==> config.mk <==
export PLATFORM = ihp-sg13g2
export DESIGN_NAME = multi_input_or_accum
export DESIGN_NICKNAME = d
export VERILOG_FILES = /design/src/rtl/multi_input_or_accum.sv
export SDC_FILE = /design/constraint.sdc
export NUM_CORES = 1
export LEC_CHECK = 0
export BUFFER_PORTS_ARGS = -buffer_cell sg13g2_buf_2
export CORE_AREA = 20 20 83 86
export CTS_BUF_LIST = sg13g2_buf_4 sg13g2_buf_8 sg13g2_buf_16
export DETAILED_ROUTE_END_ITERATION = 6
export DIE_AREA = 0 0 103 106
export SYNTH_ARGS = -nofsm -noshare
export SYNTH_HDL_FRONTEND = slang
export SYNTH_SLANG_ARGS = --single-unit
==> constraint.sdc <==
create_clock -name clk -period 0.8 [get_ports clk]
set_input_delay 0.16 -clock clk [delete_from_list [all_inputs] [get_ports clk]]
set_output_delay 0.16 -clock clk [all_outputs]
set_load 0.005 [all_outputs]
==> src/rtl/multi_input_or_accum.sv <==
// Frame accumulator: each accepted beat is OR/AND-reduced across its input words and folded into a running result.
// Optional per-frame beat counter output is enabled by defining MULTI_INPUT_OR_ACCUM_BEATCNT_EN.
module multi_input_or_accum #(
    parameter int NUM_INPUTS = 3,
    parameter int WIDTH      = 1,
    parameter int MODE       = 0,
    parameter int CNT_W      = 8
) (
    input  logic                        clk,
    input  logic                        rst_n,
    input  logic [NUM_INPUTS*WIDTH-1:0] in_data,
    input  logic                        in_valid,
    input  logic                        in_last,
    output logic                        in_ready,
    output logic [WIDTH-1:0]            out_data,
    output logic                        out_any,
    output logic                        out_valid,
`ifdef MULTI_INPUT_OR_ACCUM_BEATCNT_EN
    output logic [CNT_W-1:0]            out_beats,
`endif
    input  logic                        out_ready
);

    typedef enum logic [1:0] {
        IDLE  = 2'd0,
        ACCUM = 2'd1,
        HOLD  = 2'd2
    } state_t;

    // Identity element of the reduction: all-zeros for OR, all-ones for AND.
    localparam logic [WIDTH-1:0] IDENT = (MODE == 1) ? {WIDTH{1'b1}} : {WIDTH{1'b0}};

    if ((NUM_INPUTS < 2) || (NUM_INPUTS > 32) || (WIDTH < 1) || (WIDTH > 32) ||
        (MODE < 0) || (MODE > 1) || (CNT_W < 1)) begin : g_param_check
        $error("multi_input_or_accum: illegal parameter combination");
    end

    function automatic logic [WIDTH-1:0] combine(input logic [WIDTH-1:0] a,
                                                 input logic [WIDTH-1:0] b);
        logic [WIDTH-1:0] r;
        if (MODE == 1) begin
            r = a & b;
        end else begin
            r = a | b;
        end
        return r;
    endfunction

    function automatic logic [WIDTH-1:0] reduce_beat(input logic [NUM_INPUTS*WIDTH-1:0] d);
        logic [WIDTH-1:0] r;
        r = d[0 +: WIDTH];
        for (int k = 1; k < NUM_INPUTS; k++) begin
            r = combine(r, d[k*WIDTH +: WIDTH]);
        end
        return r;
    endfunction

    state_t           state_r;
    state_t           state_nxt_s;
    logic [WIDTH-1:0] acc_r;
    logic [WIDTH-1:0] acc_nxt_s;
    logic [WIDTH-1:0] out_data_r;
    logic [WIDTH-1:0] out_data_nxt_s;
    logic             out_any_r;
    logic             out_any_nxt_s;
    logic             out_valid_r;
    logic             out_valid_nxt_s;
    logic             in_ready_s;
    logic             accept_s;
    logic             xfer_s;
    logic [WIDTH-1:0] beat_red_s;
    logic [WIDTH-1:0] frame_res_s;

    // Handshake qualifiers and the combinational beat reduction.
    always_comb begin
        in_ready_s  = (!out_valid_r) || out_ready;
        accept_s    = in_valid && in_ready_s;
        xfer_s      = out_valid_r && out_ready;
        beat_red_s  = reduce_beat(in_data);
        frame_res_s = combine(acc_r, beat_red_s);
    end

    // Next-state logic of the frame FSM.
    always_comb begin
        state_nxt_s = state_r;
        case (state_r)
            IDLE: begin
                if (accept_s && in_last) begin
                    state_nxt_s = HOLD;
                end else if (accept_s) begin
                    state_nxt_s = ACCUM;
                end else begin
                    state_nxt_s = IDLE;
                end
            end
            ACCUM: begin
                if (accept_s && in_last) begin
                    state_nxt_s = HOLD;
                end else begin
                    state_nxt_s = ACCUM;
                end
            end
            HOLD: begin
                // A beat can only be accepted here together with a transfer.
                if (accept_s && in_last) begin
                    state_nxt_s = HOLD;
                end else if (accept_s) begin
                    state_nxt_s = ACCUM;
                end else if (xfer_s) begin
                    state_nxt_s = IDLE;
                end else begin
                    state_nxt_s = HOLD;
                end
            end
            default: begin
                state_nxt_s = IDLE;
            end
        endcase
    end

    // Next values of the accumulator and the result registers.
    always_comb begin
        acc_nxt_s       = acc_r;
        out_data_nxt_s  = out_data_r;
        out_any_nxt_s   = out_any_r;
        out_valid_nxt_s = out_valid_r && (!xfer_s);
        if (accept_s && in_last) begin
            out_data_nxt_s  = frame_res_s;
            out_any_nxt_s   = |frame_res_s;
            out_valid_nxt_s = 1'b1;
            acc_nxt_s       = IDENT;
        end else if (accept_s) begin
            acc_nxt_s       = frame_res_s;
        end else begin
            acc_nxt_s       = acc_r;
        end
    end

    // State and datapath registers.
    always_ff @(posedge clk or negedge rst_n) begin
        if (!rst_n) begin
            state_r     <= IDLE;
            acc_r       <= IDENT;
            out_data_r  <= {WIDTH{1'b0}};
            out_any_r   <= 1'b0;
            out_valid_r <= 1'b0;
        end else begin
            state_r     <= state_nxt_s;
            acc_r       <= acc_nxt_s;
            out_data_r  <= out_data_nxt_s;
            out_any_r   <= out_any_nxt_s;
            out_valid_r <= out_valid_nxt_s;
        end
    end

`ifdef MULTI_INPUT_OR_ACCUM_BEATCNT_EN
    function automatic logic [CNT_W-1:0] sat_inc(input logic [CNT_W-1:0] c);
        logic [CNT_W-1:0] r;
        if (c == {CNT_W{1'b1}}) begin
            r = c;
        end else begin
            r = c + CNT_W'(1);
        end
        return r;
    endfunction

    logic [CNT_W-1:0] cnt_r;
    logic [CNT_W-1:0] cnt_nxt_s;
    logic [CNT_W-1:0] out_beats_r;
    logic [CNT_W-1:0] out_beats_nxt_s;

    // Beats seen so far in the open frame; the count is published with the result.
    always_comb begin
        cnt_nxt_s       = cnt_r;
        out_beats_nxt_s = out_beats_r;
        if (accept_s && in_last) begin
            out_beats_nxt_s = sat_inc(cnt_r);
            cnt_nxt_s       = {CNT_W{1'b0}};
        end else if (accept_s) begin
            cnt_nxt_s       = sat_inc(cnt_r);
        end else begin
            cnt_nxt_s       = cnt_r;
        end
    end

    // Beat counter registers.
    always_ff @(posedge clk or negedge rst_n) begin
        if (!rst_n) begin
            cnt_r       <= {CNT_W{1'b0}};
            out_beats_r <= {CNT_W{1'b0}};
        end else begin
            cnt_r       <= cnt_nxt_s;
            out_beats_r <= out_beats_nxt_s;
        end
    end

    assign out_beats = out_beats_r;
`endif

    assign in_ready  = in_ready_s;
    assign out_data  = out_data_r;
    assign out_any   = out_any_r;
    assign out_valid = out_valid_r;

endmodule

==> results of run 1 <==
[through the flow]
step | hold WS [ns] | power (uW) | setup TNS (ns) | worst slack [ns]
detailed placement | 0.321 | 294 | 0 | 0.121
global route | 0.190 | 519 | -0.00372 | -0.00372
finish | 0.191 | 487 | 0 | 0.0410
floorplan | 0.257 | 258 | 0 | 0.161
global placement | 0.307 | 291 | 0 | 0.138
CTS | 0.191 | 490 | 0 | 0.0211
[power groups by stage]
stage | sequential (uW) | clock [uW] | combinational (uW)
after floorplan | 233 | 0 | 25.5
after global placement | 235 | 0 | 56.8
after detailed placement | 235 | 0 | 58.7
after CTS | 234 | 198 | 58.2
after global routing | 235 | 216 | 67.7
final | 233 | 192 | 62.5
[metal layers]
layer   vias to the layer above  global-route usage, %  routed length [um]
Metal5                        -                      0                   0
Metal4                        0                      0                   0
Metal3                        0                   2.96                 586
Metal2                       75                   1.52                 244
Metal1                       86                      -                   -
[placed cells by master, fill, tap and decap left out, drive strengths merged]
cell,Yosys,final
buf,1,17
dfrbpq,3,3
inv,1,2
mux2,1,1
nand2,3,3
nand2b,1,1
nor2,1,1
nor2b,1,1
nor3,1,1
nor4,1,1
o21ai,1,1
[registers in the layout, summed over array words and instances (netlist names)]
signal / count
out_data: 1
acc_r: 1
out_valid: 1
[final cells by class]
| type | instances | area [sq um] |
|---|---|---|
| inverters | 1 | 7.26 |
| repair buffers | 14 | 122 |
| flip-flops and latches | 3 | 147 |
| clock buffers | 3 | 43.5 |
| fillers | 294 | 3340 |
| clock inverters | 1 | 5.44 |
| multi-input cells | 10 | 112 |
[cells by family after synthesis]
group | Yosys count
multiplexers | 1
flip-flops | 3
AND/OR/NAND/NOR | 8
buffers and inverters | 2
AO/OA/AOI/OAI | 1
[how the worst min path moves through the flow]
stage,start,slack (ns),depth (start not counted),to
final,rst_n,0.19,1,out_valid
after global routing,rst_n,0.19,1,out_valid
after CTS,rst_n,0.19,1,out_valid
after detailed placement,out_data,0.32,2,out_data
after global placement,out_data,0.31,2,out_data
after floorplan,rst_n,0.26,0,acc_r
[critical path, delay by kind of cell (launching register included)]
kind | cells | cell delay [ns]
DFF | 1 | 0.18
buffers and inverters | 2 | 0.13
and+or+nand+nor | 1 | 0.14
[repair_timing]
action,CTS,global route
hold buffers,0,0
endpoints found under the setup margin,0,1
setup buffers,0,3
==> flow_metrics.env, run 1 <==
export IMPL_status="complete, no violations"
export IMPL_postPlaceCellArea_sq_um=367
export IMPL_maxSlewViolCount=0
export IMPL_fin_cells=32
export IMPL_dp_cells=25
export IMPL_power_switching_uw=86.0
export IMPL_wl_um=831
export IMPL_r2r_start="out_valid"
export IMPL_clock_path_buffers=2
export IMPL_syn_area_sq_um=274
export IMPL_maxCapViolCount=0
export IMPL_synth_simple_gate_area_share_pct=31.1
export IMPL_final_period_utilization_pct=94.9
export IMPL_p_clk_share_pct=39.4
export IMPL_syn_inst=15
export IMPL_fin_skew_ns=0.000309
export IMPL_muxShareOfSynthArea_pct=6.62
export IMPL_arrival_ns=0.60
export IMPL_ant_nets=0
export IMPL_ys_ff_latch=3
export IMPL_max_slew_margin_pct=94.5
export IMPL_remaining_drc_errors=0
export IMPL_vias=161
export IMPL_grt_pass1_wl_mm=1.13
export IMPL_worstSetupPathType="flip-flop to output pin"
export IMPL_fin_util_pct=11.6
export IMPL_synth_flop_cell="dfrbpq_1"
export IMPL_rows=16
export IMPL_synth_cell_types=12
export IMPL_core_sq_mm=0.00377
export IMPL_cts_tree="done"
export IMPL_end_kind="output pin"
export IMPL_fmax_mhz=1320
export IMPL_synth_top_area_share_pct=53.6
export IMPL_slowest_stage="dfrbpq_1"
export IMPL_synth_avg_cell_area_sq_um=18.3
export IMPL_crit_path_max_fanout=3
export IMPL_peakVddDrop_mv=3.15
export IMPL_drv_fanout=0
export IMPL_worstMarginPinSlew_ns=0.139
export IMPL_grt_usage_pct=1.18
export IMPL_critPathLaunch="out_valid"
export IMPL_p_seq_share_pct=47.8
export IMPL_cp_endpoint="in_ready"
export IMPL_via_per_inst=5.03
export IMPL_crit_chain="nor2b_2 > inv_2 > buf_2"
export IMPL_port_buffers=11
export IMPL_grt_start_max_net_pins=4
export IMPL_antenna_found_initial=0
export IMPL_die_h_um=106
export IMPL_reg2reg_to="acc_r"
export IMPL_synth_comb_area_leader="simple AND/OR/NAND/NOR gates"
export IMPL_cts_resized=0
export IMPL_path_clk_slew_ns=0.03
export IMPL_final_setup_viol_count=0
export IMPL_dieArea_sq_mm=0.0109
export IMPL_ff2ff_setup_slack_ns=0.06
export IMPL_io_pins=12
export IMPL_cts_root_buf="buf_4"
export IMPL_dr_pass1_iters=2
export IMPL_start_kind="flip-flop"
export IMPL_num_nets_final=41
export IMPL_wl_per_cell_um=26.0
export IMPL_synth_fp_nets=23
export IMPL_ys_warn_count=1
export IMPL_diodes=0
export IMPL_critPathMaxStageDelay_ns=0.18
export IMPL_hold_viol=0
export IMPL_drt_iter0_markers=6
export IMPL_required_ns=0.64
export IMPL_design_area_sq_um=437
export IMPL_fin_crit_ns=0.759
export IMPL_synthXorXnorAreaFrac_pct=0
export IMPL_clkLatencyLatePin_ns=0.15
export IMPL_hold_path_class="primary input to async pin"
export IMPL_intPower_uw=401
export IMPL_start_util_pct=7.26
export IMPL_synth_compound_area_share_pct=3.31
export IMPL_reg2regPathDepth=5
export IMPL_p_per_area_mw_per_mm2=1110
export IMPL_synth_most_common_cell="dfrbpq_1"
export IMPL_area_growth_pct=59.6
export IMPL_yosys_area_top_type="dfrbpq_1"
export IMPL_final_layout_size_suffix_gt1_share_pct=56.3
export IMPL_numClockSinks=3
export IMPL_die_x_um=103
export IMPL_synth_seq_area_share_pct=53.6
export IMPL_htree_num_levels=1
export IMPL_gp_congestion=0.544
export IMPL_p_leak_uw=0.209
export IMPL_p_comb_share_pct=12.8
export IMPL_cts_made_buffers=3
export IMPL_grt_ovfl_total=0
export IMPL_netSwitchingFraction_pct=17.6
export IMPL_yosys_top_cells_area="dfrbpq_1 (54%), nor4_2 (7.9%), mux2_1 (6.6%)"
export IMPL_grt_pass1_vias=176
export IMPL_yosys_top_cells_count="dfrbpq_1 (3), nand2_1 (2)"
export IMPL_tapCellCount=0
(Power assumes the default switching activity.)
==> run 2: changes to the inputs <==
- RECOVER_POWER: default -> 100
- SETUP_SLACK_MARGIN: default -> 0.3
==> run 2 against run 1 <==
Compared with the run above: power grew 3.0%; clock-buffer cell count is the same; final area grew 8.7%; register-to-register slack gained 0.03 ns; sequential power is essentially flat; via count shrank 2.5%; routed wire length grew 0.84%; cell count grew 9.4%; combinational power grew 21%; largest power group unchanged.
==> flow_metrics.env, run 2 (synthesis results as in run 1) <==
export IMPL_netSwitchingFraction_pct=18.3
export IMPL_setup_tns_ns=0
export IMPL_p_per_area_mw_per_mm2=1060
export IMPL_wl_per_cell_um=23.9
export IMPL_worstMarginPinSlew_ns=0.148
export IMPL_drv_fanout=0
export IMPL_clkLatencyLatePin_ns=0.15
export IMPL_grt_pass1_wl_mm=1.18
export IMPL_fin_crit_ns=0.733
export IMPL_fill_cells=291
export IMPL_dieArea_sq_mm=0.0109
export IMPL_holdWs_ns=0.222
export IMPL_grt_start_max_net_pins=4
export IMPL_final_layout_size_suffix_gt1_share_pct=45.7
export IMPL_hold_buffers=0
export IMPL_p_comb_share_pct=15.1
export IMPL_maxCapViolCount=0
export IMPL_remaining_drc_errors=0
export IMPL_grt_pass1_vias=176
export IMPL_die_x_um=103
export IMPL_p_seq_share_pct=46.2
export IMPL_start_util_pct=7.26
export IMPL_start_kind="flip-flop"
export IMPL_maxSlewViolCount=0
export IMPL_p_leak_uw=0.207
export IMPL_die_h_um=106
export IMPL_gp_congestion=0.545
export IMPL_fmax_mhz=1360
export IMPL_max_slew_margin_pct=94.1
export IMPL_num_nets_final=44
export IMPL_layout_area_seq_sq_um=147
export IMPL_fin_total_pwr_uw=502
export IMPL_cts_root_buf="buf_4"
export IMPL_grt_usage_pct=1.27
export IMPL_arrival_ns=0.57
export IMPL_multi_input_area_sq_um=120
export IMPL_numClockSinks=3
export IMPL_grt_ovfl_total=0
export IMPL_final_period_utilization_pct=91.6
export IMPL_status="complete, no violations"
export IMPL_port_buffers=11
export IMPL_cts_made_buffers=3
export IMPL_cts_tree="done"
export IMPL_final_cell_mix="buf_2 (8), buf_1 (8), dfrbpq_1 (3), buf_4 (3)"
export IMPL_core_sq_mm=0.00377
export IMPL_io_pins=12
export IMPL_intPower_uw=410
export IMPL_via_per_inst=4.49
export IMPL_ant_nets=0
export IMPL_diodes=0
export IMPL_tapCellCount=0
export IMPL_hold_path_class="primary input to async pin"
export IMPL_wl_um=838
export IMPL_dr_pass1_iters=2
export IMPL_fin_skew_ns=0.00114
export IMPL_rsz0062_at_grt="true"
export IMPL_clock_path_buffers=2
export IMPL_vias=157
export IMPL_htree_num_levels=1
export IMPL_power_switching_uw=91.6
export IMPL_area_growth_pct=73.5
export IMPL_required_ns=0.64
export IMPL_hold_viol=0
export IMPL_peakVddDrop_mv=2.60
export IMPL_path_clk_slew_ns=0.03
export IMPL_end_kind="output pin"
export IMPL_antenna_found_initial=0
export IMPL_final_setup_viol_count=0
export IMPL_worstSetupPathType="flip-flop to output pin"
export IMPL_p_clk_share_pct=38.7
export IMPL_crit_path_max_fanout=2
export IMPL_rows=16
export IMPL_drt_iter0_markers=8
## run 2: layout make-up
type                       instances  share of cell area [%]
timing repair buffer              17                    32.4
sequential                         3                    30.9
multi-input combinational         10                    25.2
clock buffer                       3                    9.16
clock inverter                     1                    1.15
inverter                           1                    1.15
## run 2: power by group through the flow
| stage | logic [uW] | registers [uW] | clock network, uW |
|---|---|---|---|
| 6_report | 75.7 | 232 | 194 |
| 5_1_grt | 82.1 | 235 | 214 |
| 4_1_cts | 68.1 | 235 | 200 |
| 3_5_place_dp | 58.2 | 236 | 0 |
| 3_3_place_gp | 57.0 | 235 | 0 |
| 2_1_floorplan | 25.5 | 233 | 0 |
## run 2: worst max-delay path, stage by stage (launching register included)
cell      delay (ns)
dfrbpq_1        0.17
nor2b_2         0.12
inv_1           0.05
buf_1           0.08
## run 2: routing by layer
metal	track usage, %	wire length [um]
Metal2	2.07	275
Metal3	2.86	559
Metal4	0	3
Metal5	0	0
## run 2: worst paths after layout
check | end | slack [ns] | start | cells after the start
worst max register to register | acc_r | 0.09 | out_valid | 5
worst min register to register | acc_r | 0.33 | acc_r | 1
max in group asynchronous | out_data | 0.56 | rst_n | 1
min in group clk | acc_r | 0.23 | in_last | 3
worst max-delay path | in_ready | 0.07 | out_valid | 3
worst min-delay path | out_valid | 0.22 | rst_n | 1
## run 2: through the flow
step | setup WS, ns | cells | util (%) | instance area (sq um)
2_1_floorplan | 0.167 | 15 | - | 274
3_3_place_gp | 0.151 | 25 | 9.71 | 367
3_5_place_dp | 0.122 | 25 | 9.71 | 367
4_1_cts | 0.0712 | 33 | 12.0 | 454
5_1_grt | 0.0247 | 35 | 12.6 | 475
6_report | 0.0673 | 35 | 12.6 | 475
## run 2: what timing repair did
item                                    in CTS  in global routing
cloned                                       0                  0
endpoints found under the setup margin       7                  7
pin swaps                                    0                  1
gates resized for setup                      2                  4
setup buffers                                4                  2
==> run 3: changes to the inputs <==
- MAX_ROUTING_LAYER: default -> Metal4
==> run 3 against run 2 <==
Compared with the run above: worst setup slack about the same; final area unchanged; routed wire length is 0.95% lower; largest power group unchanged; highest routed layer is now Metal3.
==> flow_metrics.env, run 3 (synthesis results as in run 1) <==
export IMPL_drt_iter0_markers=7
export IMPL_antenna_found_initial=0
export IMPL_design_area_sq_um=475
export IMPL_final_period_utilization_pct=91.5
export IMPL_cts_root_buf="buf_4"
export IMPL_numClockSinks=3
export IMPL_postPlaceCellArea_sq_um=367
export IMPL_num_nets_final=44
export IMPL_die_x_um=103
export IMPL_p_leak_uw=0.207
export IMPL_grt_pass1_wl_mm=1.18
export IMPL_dr_pass1_iters=3
export IMPL_max_slew_margin_pct=94.1
export IMPL_wl_um=830
export IMPL_dieArea_sq_mm=0.0109
export IMPL_die_h_um=106
export IMPL_maxCapViolCount=0
export IMPL_htree_num_levels=1
export IMPL_grt_start_max_net_pins=4
export IMPL_wl_per_cell_um=23.7
export IMPL_hold_path_class="primary input to async pin"
export IMPL_start_kind="flip-flop"
export IMPL_p_per_area_mw_per_mm2=1060
export IMPL_gp_congestion=0.685
export IMPL_cts_made_buffers=3
export IMPL_p_clk_share_pct=38.7
export IMPL_p_comb_share_pct=15.1
export IMPL_p_seq_share_pct=46.2
export IMPL_via_per_inst=4.60
export IMPL_core_sq_mm=0.00377
export IMPL_final_layout_size_suffix_gt1_share_pct=45.7
export IMPL_arrival_ns=0.57
export IMPL_rows=16
export IMPL_ant_nets=0
export IMPL_intPower_uw=410
export IMPL_port_buffers=11
export IMPL_vias=161
export IMPL_grt_usage_pct=1.79
export IMPL_area_growth_pct=73.5
export IMPL_fin_crit_ns=0.732
export IMPL_fin_skew_ns=0.00118
export IMPL_end_kind="output pin"
export IMPL_setup_tns_ns=0
export IMPL_remaining_drc_errors=0
export IMPL_tapCellCount=0
export IMPL_grt_pass1_vias=177
export IMPL_drv_fanout=0
export IMPL_fill_cells=291
export IMPL_netSwitchingFraction_pct=18.2
export IMPL_start_util_pct=7.26
export IMPL_hold_viol=0
export IMPL_worstSetupPathType="flip-flop to output pin"
export IMPL_final_cell_mix="buf_2 (8), buf_1 (8), dfrbpq_1 (3), buf_4 (3)"
export IMPL_io_pins=12
export IMPL_worstMarginPinSlew_ns=0.147
export IMPL_fmax_mhz=1370
export IMPL_rsz0062_at_grt="true"
export IMPL_status="complete, no violations"
export IMPL_path_clk_slew_ns=0.03
export IMPL_crit_path_max_fanout=2
export IMPL_clock_path_buffers=2
export IMPL_fin_cells=35
export IMPL_peakVddDrop_mv=2.60
export IMPL_power_switching_uw=91.4
export IMPL_required_ns=0.64
export IMPL_grt_ovfl_total=0
export IMPL_maxSlewViolCount=0
export IMPL_dp_cells=25
export IMPL_clkLatencyLatePin_ns=0.15
export IMPL_cts_tree="done"
export IMPL_final_setup_viol_count=0
export IMPL_diodes=0
[run 3: critical path: stages, from the launching register on]
cell and delay [ns]:
dfrbpq_1 0.17, nor2b_2 0.12, inv_1 0.05, buf_1 0.08
[run 3: final timing paths]
check,from,end,slack [ns],depth (start not counted)
setup / recovery,out_valid,in_ready,0.07,3
hold / removal,rst_n,out_valid,0.22,1
setup reg to reg,out_valid,acc_r,0.09,5
hold reg to reg,acc_r,acc_r,0.33,1
max in group asynchronous,rst_n,out_data,0.56,1
min in group clk,in_last,acc_r,0.23,3
[run 3: cell type report]
type	count	area, sq um	area share, %
Clock buffer	3	43.5	9.16
Clock inverter	1	5.44	1.15
Inverter	1	5.44	1.15
Multi-Input combinational cell	10	120	25.2
Sequential cell	3	147	30.9
Timing Repair Buffer	17	154	32.4
[run 3: what timing repair did]
action	in CTS	in global routing
hold buffers	0	0
resized for setup	2	4
gates cloned	0	0
setup buffers	4	2
endpoints found under the setup margin	7	7
pin swaps	0	1
[run 3: power groups by stage]
stage / Sequential, uW / Clock, uW / Combinational (uW)
finish: 232 / 194 / 75.6
global route: 235 / 214 / 82.1
CTS: 235 / 200 / 68.1
detailed placement: 236 / 0 / 58.2
global placement: 235 / 0 / 57.0
floorplan: 233 / 0 / 25.5
[run 3: metrics by stage]
stage / power [uW] / hold slack, ns / setup WS [ns] / utilization [%]
global placement: 292 / 0.316 / 0.151 / 9.71
finish: 502 / 0.219 / 0.0677 / 12.6
detailed placement: 294 / 0.323 / 0.122 / 9.71
CTS: 503 / 0.188 / 0.0712 / 12.0
global route: 530 / 0.219 / 0.0247 / 12.6
floorplan: 258 / 0.257 / 0.167 / -
[run 3: layer usage]
layer / vias to the layer above / wire, um / track usage (%)
Metal4: 0 / 0 / 0
Metal5: - / 0 / -
Metal3: 0 / 566 / 2.86
Metal1: 92 / - / -
Metal2: 69 / 263 / 2.07
